## src/rtl/alu_muldiv.sv

```systemverilog
// Registered EX-stage ALU with 1-cycle logic/arith/compare ops and an iterative
// unsigned multiply/divide unit (one bit per cycle) feeding HI/LO.
//
//  state | meaning
//  IDLE  | ready for any op; single-cycle ops complete here
//  BUSY  | one MULTU/DIVU iteration per edge, ready low
//  DONE  | mul/div result presented with done; a new op may be accepted
module alu_muldiv #(
    parameter int WIDTH = 32
) (
    input  logic             clk,
    input  logic             rst,
    input  logic             start,
    input  logic [3:0]       aluOp,
    input  logic [WIDTH-1:0] a,
    input  logic [WIDTH-1:0] b,
    output logic             ready,
    output logic             done,
    output logic [WIDTH-1:0] out,
    output logic             zero,
    output logic [WIDTH-1:0] hi,
    output logic [WIDTH-1:0] lo
);

    localparam int CW = $clog2(WIDTH);
    localparam logic [CW-1:0] LAST_ITER = CW'(WIDTH - 1);

    localparam logic [3:0] OP_AND   = 4'b0000;
    localparam logic [3:0] OP_OR    = 4'b0001;
    localparam logic [3:0] OP_ADD   = 4'b0010;
    localparam logic [3:0] OP_SUB   = 4'b0110;
    localparam logic [3:0] OP_SLT   = 4'b0111;
    localparam logic [3:0] OP_SLTU  = 4'b1000;
    localparam logic [3:0] OP_XOR   = 4'b1001;
    localparam logic [3:0] OP_NOR   = 4'b1010;
    localparam logic [3:0] OP_MULTU = 4'b1011;
    localparam logic [3:0] OP_DIVU  = 4'b1100;
    localparam logic [3:0] OP_MFHI  = 4'b1101;
    localparam logic [3:0] OP_MFLO  = 4'b1110;

    typedef enum logic [1:0] {
        S_IDLE = 2'd0,
        S_BUSY = 2'd1,
        S_DONE = 2'd2
    } state_t;

    state_t           state_q;
    logic             ready_q, done_q, zero_q, is_div_q;
    logic [WIDTH-1:0] out_q, hi_q, lo_q;
    logic [WIDTH-1:0] wh_q, wl_q, opnd_q;
    logic [CW-1:0]    cnt_q;

    logic [WIDTH-1:0] alu_res;
    logic [WIDTH:0]   mul_sum, div_shift, div_diff;
    logic             div_ok;
    logic [WIDTH-1:0] step_hi, step_lo;
    logic             is_muldiv;

    always_comb begin
        alu_res = '0;
        case (aluOp)
            OP_AND:  alu_res = a & b;
            OP_OR:   alu_res = a | b;
            OP_ADD:  alu_res = a + b;
            OP_SUB:  alu_res = a - b;
            OP_SLT:  alu_res = {{(WIDTH-1){1'b0}}, ($signed(a) < $signed(b))};
            OP_SLTU: alu_res = {{(WIDTH-1){1'b0}}, (a < b)};
            OP_XOR:  alu_res = a ^ b;
            OP_NOR:  alu_res = ~(a | b);
            OP_MFHI: alu_res = hi_q;
            OP_MFLO: alu_res = lo_q;
            default: alu_res = '0;
        endcase
    end

    assign is_muldiv = (aluOp == OP_MULTU) || (aluOp == OP_DIVU);

    // Multiply: wh:wl holds partial product with the multiplier shifting out of wl.
    // Divide: wh is the running remainder, wl shifts dividend out and quotient in.
    always_comb begin
        mul_sum   = {1'b0, wh_q} + (wl_q[0] ? {1'b0, opnd_q} : '0);
        div_shift = {wh_q, wl_q[WIDTH-1]};
        div_diff  = div_shift - {1'b0, opnd_q};
        div_ok    = (div_shift >= {1'b0, opnd_q});
        if (is_div_q) begin
            step_hi = div_ok ? div_diff[WIDTH-1:0] : div_shift[WIDTH-1:0];
            step_lo = {wl_q[WIDTH-2:0], div_ok};
        end else begin
            step_hi = mul_sum[WIDTH:1];
            step_lo = {mul_sum[0], wl_q[WIDTH-1:1]};
        end
    end

    always_ff @(posedge clk) begin
        if (rst) begin
            state_q  <= S_IDLE;
            ready_q  <= 1'b1;
            done_q   <= 1'b0;
            out_q    <= '0;
            zero_q   <= 1'b1;
            hi_q     <= '0;
            lo_q     <= '0;
            wh_q     <= '0;
            wl_q     <= '0;
            opnd_q   <= '0;
            cnt_q    <= '0;
            is_div_q <= 1'b0;
        end else begin
            case (state_q)
                S_BUSY: begin
                    wh_q  <= step_hi;
                    wl_q  <= step_lo;
                    cnt_q <= cnt_q + CW'(1);
                    if (cnt_q == LAST_ITER) begin
                        hi_q    <= step_hi;
                        lo_q    <= step_lo;
                        out_q   <= step_lo;
                        zero_q  <= (step_lo == '0);
                        done_q  <= 1'b1;
                        ready_q <= 1'b1;
                        state_q <= S_DONE;
                    end
                end
                default: begin
                    done_q  <= 1'b0;
                    state_q <= S_IDLE;
                    if (start) begin
                        if (is_muldiv) begin
                            is_div_q <= (aluOp == OP_DIVU);
                            opnd_q   <= (aluOp == OP_DIVU) ? b : a;
                            wl_q     <= (aluOp == OP_DIVU) ? a : b;
                            wh_q     <= '0;
                            cnt_q    <= '0;
                            ready_q  <= 1'b0;
                            state_q  <= S_BUSY;
                        end else begin
                            out_q  <= alu_res;
                            zero_q <= (alu_res == '0);
                            done_q <= 1'b1;
                        end
                    end
                end
            endcase
        end
    end

    assign ready = ready_q;
    assign done  = done_q;
    assign out   = out_q;
    assign zero  = zero_q;
    assign hi    = hi_q;
    assign lo    = lo_q;

endmodule
```

## config.mk

```make
export PLATFORM = ihp-sg13g2
export DESIGN_NAME = alu_muldiv
export DESIGN_NICKNAME = d
export VERILOG_FILES = /design/src/rtl/alu_muldiv.sv
export SDC_FILE = /design/constraint.sdc
export NUM_CORES = 1
export LEC_CHECK = 0
export BUFFER_PORTS_ARGS = -buffer_cell sg13g2_buf_2
export CORE_ASPECT_RATIO = 1.2
export CORE_MARGIN = 20
export CORE_UTILIZATION = 60
export CTS_CLUSTER_DIAMETER = 150
export CTS_CLUSTER_SIZE = 6
export DETAILED_ROUTE_END_ITERATION = 10
export MAX_ROUTING_LAYER = Metal4
export PLACE_DENSITY = 0.85
export REMOVE_ABC_BUFFERS = 1
export SYNTH_ARGS = -nofsm -noshare
export SYNTH_HDL_FRONTEND = slang
export SYNTH_SLANG_ARGS = --single-unit
```

## constraint.sdc

```tcl
create_clock -name clk -period 4.1 [get_ports clk]
set_clock_uncertainty 0.15 [all_clocks]
set_input_delay 0.615 -clock clk [delete_from_list [all_inputs] [get_ports clk]]
set_output_delay 0.615 -clock clk [all_outputs]
set_load 0.01 [all_outputs]
```

==> results.json, run 1 <==
{
  "dp_hpwl_mm": 82.6,
  "routedWlPerCell_um": 29.9,
  "power_density_mw_per_mm2": 146,
  "initial_utilization": 0.615,
  "ys_top_cells_by_count": "nand2_1 (408), nor2_1 (365), o21ai_1 (327), a21oi_1 (288), buf_1 (282)",
  "cts_tree": "built",
  "io_pins": 170,
  "syn-mean-instance-area_um2": 11.9,
  "yosysTopAreaCellShare": 0.272,
  "ctsHoldBuffers": 0,
  "synth.most_common_cell": "nand2_1",
  "startpoint": "a[7]",
  "fp.dieArea_mm2": 0.0825,
  "drt_wl_total_mm": 103,
  "fin_crit_sh": 0.958,
  "fp.dieW_um": 266,
  "crit_buf_inv": 1,
  "track_usage": 0.219,
  "ys_types": 38,
  "vias_per_cell": 7.02,
  "maxSlewHeadroom": 0.777,
  "io_buffers": 169,
  "criticalPathCategory": "in2reg",
  "drv_fanout": 0,
  "grt_first_pass_wirelength_mm": 155,
  "hold_viol": 0,
  "yosys_warnings": 1,
  "ys_dominant_reg_cell": "dfrbpq_1",
  "holdCritStartpoint": "wh_q[15]",
  "area_growth_pct": 11.6,
  "power_mw": 5.98,
  "cp_max_fo": 5,
  "place_congestion": 0.727,
  "fin_crit_ns": 3.93,
  "syn_area_mm2": 0.0366,
  "grt_setup_unrepaired": "no",
  "drt_iter0_drc": 2347,
  "drive_gt1_frac": 0.0701,
  "design_area_mm2": 0.0409,
  "cp-start-kind": "input port",
  "cp_slowest_stage_delay_ns": 0.39,
  "cp_slowest_cell": "a221oi_1",
  "regToRegStartpoint": "wh_q[6]",
  "cts_sinks": 203,
  "seq_area_frac_synth": 0.272,
  "crit_family": "simple AND/OR/NAND/NOR gates",
  "syn-instance-count": 3075,
  "endpoint_kind": "flip-flop",
  "report.final.slew_viol_count": 0,
  "setup_violations": 0,
  "clock_path_buffers": 3,
  "numCtsBuffers": 43,
  "crit_chain": "buf_2 -> xnor2_1 -> nand3_1 -> and2_1 -> o21ai_1 -> a21oi_1 -> or3_1 -> a221oi_1 -> o21ai_1 -> a21o_1 -> nand3_1 -> nand4_1 -> nor4_1 -> nand4_1 -> nor4_1 -> nand4_1 -> or4_1 -> o21ai_1",
  "clockRootBuffer": "buf_8",
  "route.detailed.drc": 0,
  "first_pass_iters": 5,
  "antenna_found_initial": 0,
  "core-area_mm2": 0.0596,
  "status": "completed",
  "final.setup.worst_slack_ns": 0.173,
  "clk-insertion-delay-late_ns": 0.32,
  "vias": 24200,
  "peakVddDrop_v": 0.00387,
  "min_path_type": "reg2reg",
  "ys_ff_latch": 203,
  "tapCellCount": 0,
  "pre_cts_ws_ns": -0.00610,
  "cts_htree_levels": 3,
  "placed_area_mm2": 0.0388,
  "p_leak_nw": 1380,
  "diodes": 0,
  "grt_pass1_vias": 21900,
  "timing.max_cap.violations": 0,
  "gr-total-overflow": 0,
  "synthTopCellsByArea": "dfrbpq_1 (27%), o21ai_1 (8.1%), nand2_1 (8.1%)",
  "clk_pin_slew_ns": 0.02,
  "die_h_um": 311,
  "grt_max_degree": 9,
  "cp.required_ns": 4.13,
  "std_cell_rows": 70,
  "arrival_ns": 3.96,
  "ant_nets": 0,
  "fmax_mhz": 255,
  "final_net_count": 3506,
  "yosysTopAreaCell": "dfrbpq_1",
  "tightest_slew_ns": 0.559
}
logic make-up (layout without fill, tap and decap cells):
kind of cell / after synthesis / after routing / share of synthesized area
flops: 203 / 203 / 0.272
compound gates: 817 / 817 / 0.223
simple gates: 1361 / 1361 / 0.311
buf+inv: 465 / 628 / 0.0977
other cells: 1 / 203 / 0.000198
mux: 63 / 63 / 0.0312
xor+xnor: 165 / 165 / 0.0654
registers in the layout, summed over array words and instances (netlist names):
signal    flops
wl_q         32
opnd_q       32
lo           32
ready         1
out          32
zero          1
wh_q         32
state_q       2
done          1
hi           32
is_div_q      1
cnt_q         5
tightest hold or removal path: cells and delay by family (launching register included):
family / cells / cell delay (ns)
AND/OR/NAND/NOR: 2 / 0.08
flip-flops: 1 / 0.17
power by group:
group	switching [mW]	total (mW)	internal [mW]
Sequential	0.0232	2.76	2.73
Clock	0.717	2.29	1.57
Combinational	0.599	0.938	0.339
metrics by stage:
step	utilization	hold slack, ns	cells	setup TNS [ns]
after CTS	0.686	0.139	3438	0
after global placement	0.652	0.129	3388	0
after floorplan	-	0.133	2911	-82.23
after global routing	0.686	0.149	3440	0
after detailed placement	0.652	0.131	3388	-0.00610
final	0.686	0.137	3440	0
metal layers:
layer	part of all wire	vias to the layer above	track usage	routed length, um
Metal4	0.16	0	0.0349	16300
Metal2	0.44	11000	0.396	45600
Metal3	0.40	2063	0.226	41200
Metal1	-	11100	-	-
Metal5	0	-	-	0
cell type report:
class	count	area, um^2
clock buffers	49	2030
clock inverters	1	5.44
fillers	2989	18700
inverters	99	541
multi-input cells	2406	23100
flip-flops and latches	203	9940
tie cells	203	1470
repair buffers	479	3800
cell usage in the layout, fill, tap and decap left out, drive strengths merged, types with 63 or more instances in the layout:
cell type  count
xnor2        116
mux2          63
nand2b        65
tiehi        203
buf          528
nand3         87
a22oi         67
nor2b         66
a21oi        292
o21ai        327
a221oi        84
dfrbpq       203
inv          100
nor3         151
nor2         370
nand2        409
worst paths after layout:
check / endpoint / slack (ns) / depth (start not counted)
min: wh_q[15] / 0.14 / 2
max: zero / 0.17 / 18
min reg2reg: wh_q[15] / 0.14 / 2
max reg2reg: hi[12] / 0.28 / 20
repair_timing:
item | in CTS | in global routing
setup buffers | 0 | 2
setup endpoints to repair | 0 | 1
resized for setup | 0 | 0
endpoints found under the hold margin | 0 | 0
No activity file was read; power rests on OpenSTA's default activity.
==> inputs of run 2 (changes only) <==
--- a/config.mk
+++ b/config.mk
@@ -6,14 +6,16 @@
 export NUM_CORES = 1
 export LEC_CHECK = 0
 export BUFFER_PORTS_ARGS = -buffer_cell sg13g2_buf_2
+export CELL_PAD_IN_SITES_DETAIL_PLACEMENT = 1
+export CELL_PAD_IN_SITES_GLOBAL_PLACEMENT = 1
 export CORE_ASPECT_RATIO = 1.2
 export CORE_MARGIN = 20
-export CORE_UTILIZATION = 60
+export CORE_UTILIZATION = 48
 export CTS_CLUSTER_DIAMETER = 150
 export CTS_CLUSTER_SIZE = 6
 export DETAILED_ROUTE_END_ITERATION = 10
 export MAX_ROUTING_LAYER = Metal4
-export PLACE_DENSITY = 0.85
+export PLACE_DENSITY = 0.89
 export REMOVE_ABC_BUFFERS = 1
 export SYNTH_ARGS = -nofsm -noshare
 export SYNTH_HDL_FRONTEND = slang
==> run 2 against run 1 <==
Clock-buffer cell count unchanged; final cell count is 0.23% higher; non-clock buffer count is 8 higher; first-iteration DRC count grew 7.2%; flip-flop and latch count unchanged; global-route usage decreased by 0.31 points; setup slack worse by 0.00079 ns; largest cell class unchanged.
==> results.json, run 2 (synthesis results as in run 1) <==
{
  "metal2_length_mm": 60.3,
  "ctsResizeCount": 0,
  "timing.max_cap.violations": 0,
  "fillers": 5783,
  "peakVddDrop_v": 0.00383,
  "holdCritStartpoint": "out[24]",
  "r2r_cells": 21,
  "track_usage": 0.216,
  "holdPathStages": 2,
  "r2r_slack_ns": 0.33,
  "numCtsBuffers": 43,
  "routedWlPerCell_um": 35.6,
  "status": "completed",
  "cts_sinks": 203,
  "core-area_mm2": 0.0753,
  "tapCellCount": 0,
  "ant_nets": 0,
  "r2r-end": "hi[10]",
  "metal2_usage": 0.408,
  "pre_cts_ws_ns": 0.00484,
  "drv_fanout": 0,
  "metal3_length_mm": 48.3,
  "vias_per_cell": 7.18,
  "wl_metal4_mm": 14.1,
  "criticalPathCategory": "in2reg",
  "clk-insertion-delay-late_ns": 0.28,
  "startpoint": "b[1]",
  "fp.dieArea_mm2": 0.100,
  "cp-start-kind": "input port",
  "vias": 24800,
  "std_cell_rows": 79,
  "first_pass_iters": 5,
  "initial_utilization": 0.487,
  "holdPathEnd": "out[24]",
  "grt_first_pass_wirelength_mm": 182,
  "setup_violations": 0,
  "final_net_count": 3514,
  "ctsHoldBuffers": 0,
  "final_common_cell": "nand2_1",
  "io_pins": 170,
  "grt_max_degree": 9,
  "antenna_found_initial": 0,
  "power_density_mw_per_mm2": 152,
  "hold_viol": 0,
  "dp_hpwl_mm": 95.4,
  "fin_crit_sh": 0.958,
  "cp_max_fo": 5,
  "area_growth_pct": 12.4,
  "drt_iter0_drc": 2516,
  "grt_setup_unrepaired": "no",
  "min_path_type": "reg2reg",
  "cts_htree_levels": 3,
  "power_mw": 6.27,
  "grt_use_metal4": 0.0281,
  "drt_wl_total_mm": 123,
  "postCtsSetupRepairBufs": 0,
  "arrival_ns": 3.92,
  "place_congestion": 0.694,
  "final.setup.worst_slack_ns": 0.173,
  "grt_pass1_vias": 23600,
  "fmax_mhz": 255,
  "endpoint_kind": "flip-flop",
  "p_leak_nw": 1900,
  "gr-total-overflow": 0,
  "use_metal3": 0.213,
  "maxSlewHeadroom": 0.711,
  "io_buffers": 169,
  "final_cell_mix": "nand2_1 (408), nor2_1 (365), o21ai_1 (327)",
  "regToRegStartpoint": "wh_q[6]",
  "cts_tree": "built",
  "fp.dieW_um": 292,
  "fin_crit_ns": 3.93,
  "grt_busiest_layer": "Metal2",
  "clockRootBuffer": "buf_16",
  "clk_pin_slew_ns": 0.03,
  "diodes": 0,
  "report.final.slew_viol_count": 0,
  "ff_latch_area_mm2": 0.00994,
  "tightest_slew_ns": 0.726,
  "clock_path_buffers": 3,
  "drive_gt1_frac": 0.0702,
  "die_h_um": 343,
  "cp.required_ns": 4.09,
  "hold-worst-slack_ns": 0.141,
  "route.detailed.drc": 0,
  "multi_input_area_mm2": 0.0231
}
## run 2: changes by cell type in the layout (fill, tap and decap cells not counted)
cell | before | now
buf_8 | 9 | 1
buf_16 | 40 | 49
buf_1 | 305 | 312
## run 2: layout make-up
| cell class | instances | area share |
|---|---|---|
| Clock buffer | 49 | 0.0540 |
| Clock inverter | 1 | 0.000132 |
| Inverter | 99 | 0.0131 |
| Multi-Input combinational cell | 2406 | 0.561 |
| Sequential cell | 203 | 0.242 |
| Tie cell | 203 | 0.0358 |
| Timing Repair Buffer | 487 | 0.0941 |
## run 2: metrics by stage
stage / utilization / std cells / area, um^2 / TNS [ns]
6_report: 0.547 / 3448 / 41200 / 0
2_1_floorplan: - / 2911 / 35100 / -82.23
3_5_place_dp: 0.517 / 3397 / 38900 / 0
5_1_grt: 0.547 / 3448 / 41200 / 0
3_3_place_gp: 0.517 / 3397 / 38900 / 0
4_1_cts: 0.547 / 3447 / 41100 / 0
## run 2: power breakdown
group | internal [mW] | switching, mW
combinational | 0.343 | 0.641
clock | 1.74 | 0.794
sequential | 2.73 | 0.0251
total | 4.81 | 1.46
## run 2: per-layer routing
layer   part of all wire  up-vias
Metal1                 -    11200
Metal2              0.49    11900
Metal3              0.39     1672
Metal4              0.11        0
Metal5                 0        -
## run 2: how the worst max path moves through the flow
stage               endpoint  slack, ns  depth (start not counted)
finish                  zero       0.17                         19
global route          hi[10]       0.05                         22
CTS                     zero       0.30                         19
detailed placement      zero      0.005                         19
global placement        zero       0.14                         19
floorplan            wl_q[0]      -1.16                          7
## run 2: worst max-delay path: stages
cell	delay (ns)
buf_2	0.08
nor2b_1	0.08
o21ai_1	0.19
a21oi_2	0.15
o21ai_1	0.31
buf_1	0.21
a21oi_1	0.13
o21ai_1	0.13
o21ai_1	0.10
xnor2_1	0.11
a221oi_1	0.22
and4_1	0.22
nand4_1	0.26
nor4_1	0.23
nand4_1	0.21
nor4_1	0.17
nand4_1	0.21
or4_1	0.22
o21ai_1	0.08
==> inputs of run 3 (changes only) <==
--- a/config.mk
+++ b/config.mk
@@ -14,7 +14,6 @@
 export CTS_CLUSTER_DIAMETER = 150
 export CTS_CLUSTER_SIZE = 6
 export DETAILED_ROUTE_END_ITERATION = 10
-export MAX_ROUTING_LAYER = Metal4
 export PLACE_DENSITY = 0.89
 export REMOVE_ABC_BUFFERS = 1
 export SYNTH_ARGS = -nofsm -noshare
==> run 3 against run 2 <==
Worst hold slack got worse by 0.00089 ns; critical path depth did not move; global-route usage decreased by 6.0 points; sequential share of layout area stayed put; routed wire length shrank 0.13%; register-to-register slack got worse by 0.04 ns; non-clock buffer count unchanged; setup slack about the same.
==> results.json, run 3 (synthesis results as in run 1) <==
{
  "io_buffers": 169,
  "std_cell_rows": 79,
  "final_common_cell": "nand2_1",
  "grt_max_degree": 9,
  "fp.dieW_um": 292,
  "clockRootBuffer": "buf_16",
  "power_mw": 6.28,
  "hold_viol": 0,
  "diodes": 0,
  "track_usage": 0.156,
  "cts_htree_levels": 3,
  "pre_cts_ws_ns": 0.00484,
  "hold-worst-slack_ns": 0.140,
  "routedWlPerCell_um": 35.5,
  "final_cells": 3448,
  "gr-total-overflow": 0,
  "first_pass_iters": 5,
  "clk_pin_slew_ns": 0.03,
  "dp_hpwl_mm": 95.4,
  "p_leak_nw": 1900,
  "cp_max_fo": 5,
  "antenna_found_initial": 0,
  "fmax_mhz": 255,
  "arrival_ns": 3.92,
  "design_area_mm2": 0.0412,
  "cts_sinks": 203,
  "drv_fanout": 0,
  "clock_path_buffers": 3,
  "placed_cells": 3397,
  "peakVddDrop_v": 0.00386,
  "clk-insertion-delay-late_ns": 0.28,
  "final.setup.worst_slack_ns": 0.173,
  "vias_per_cell": 7.21,
  "setup_violations": 0,
  "tapCellCount": 0,
  "timing.max_cap.violations": 0,
  "cp.required_ns": 4.10,
  "vias": 24900,
  "ctsHoldBuffers": 0,
  "drt_wl_total_mm": 122,
  "endpoint_kind": "flip-flop",
  "grt_pass1_vias": 23500,
  "power_density_mw_per_mm2": 153,
  "final_net_count": 3514,
  "core-area_mm2": 0.0753,
  "tightest_slew_ns": 0.746,
  "fin_crit_ns": 3.93,
  "io_pins": 170,
  "route.detailed.drc": 0,
  "grt_first_pass_wirelength_mm": 181,
  "maxSlewHeadroom": 0.702,
  "numCtsBuffers": 43,
  "min_path_type": "reg2reg",
  "die_h_um": 343,
  "area_growth_pct": 12.4,
  "drt_iter0_drc": 2568,
  "drive_gt1_frac": 0.0702,
  "placed_area_mm2": 0.0389,
  "report.final.slew_viol_count": 0,
  "place_congestion": 0.556,
  "fin_crit_sh": 0.958,
  "ant_nets": 0,
  "status": "completed",
  "cp-start-kind": "input port",
  "cts_tree": "built",
  "final_cell_mix": "nand2_1 (408), nor2_1 (365), o21ai_1 (327)",
  "grt_setup_unrepaired": "no",
  "criticalPathCategory": "in2reg",
  "initial_utilization": 0.487,
  "fp.dieArea_mm2": 0.100
}
[run 3: cell counts in the layout (fill, tap and decap cells not counted)]
Identical to the previous run, type by type.
[run 3: where the power goes]
part           internal [mW]  switching, mW
Combinational          0.343          0.641
Clock                   1.74          0.799
Sequential              2.73         0.0253
Total                   4.81           1.46
[run 3: area by class of cell]
type,count,area [um^2]
fill,5783,34100
multi-input combinational,2406,23100
sequential,203,9940
timing repair buffer,487,3870
clock buffer,49,2220
tie,203,1470
inverter,99,541
clock inverter,1,5.44
[run 3: worst max-delay path: stages]
cell and delay, ns:
buf_2 0.08, nor2b_1 0.08, o21ai_1 0.20, a21oi_2 0.16, o21ai_1 0.31, buf_1 0.21
a21oi_1 0.13, o21ai_1 0.13, o21ai_1 0.10, xnor2_1 0.11, a221oi_1 0.23, and4_1 0.22
nand4_1 0.25, nor4_1 0.21, nand4_1 0.19, nor4_1 0.17, nand4_1 0.22, or4_1 0.23
o21ai_1 0.08
[run 3: routing by layer]
| layer | routed length (um) | global-route usage | share of wire |
|---|---|---|---|
| Metal5 | 190 | 0 | 0.0016 |
| Metal4 | 14300 | 0.0262 | 0.12 |
| Metal2 | 60000 | 0.409 | 0.49 |
| Metal3 | 48000 | 0.214 | 0.39 |
[run 3: final timing paths]
check / from / to / slack (ns) / cells past startpoint
min: out[24] / out[24] / 0.14 / 2
min reg2reg: out[24] / out[24] / 0.14 / 2
max reg2reg: wh_q[7] / hi[10] / 0.29 / 22
max: b[1] / zero / 0.17 / 19
[run 3: what timing repair did]
item | 4_1_cts | 5_1_grt
hold endpoints to repair | 0 | 0
setup endpoints to repair | 0 | 1
setup buffers | 0 | 1
resized for setup | 0 | 0
[run 3: stage by stage]
| stage | util | TNS [ns] |
|---|---|---|
| 3_3_place_gp | 0.517 | 0 |
| 3_5_place_dp | 0.517 | 0 |
| 2_1_floorplan | - | -82.23 |
| 4_1_cts | 0.547 | 0 |
| 5_1_grt | 0.547 | 0 |
| 6_report | 0.547 | 0 |
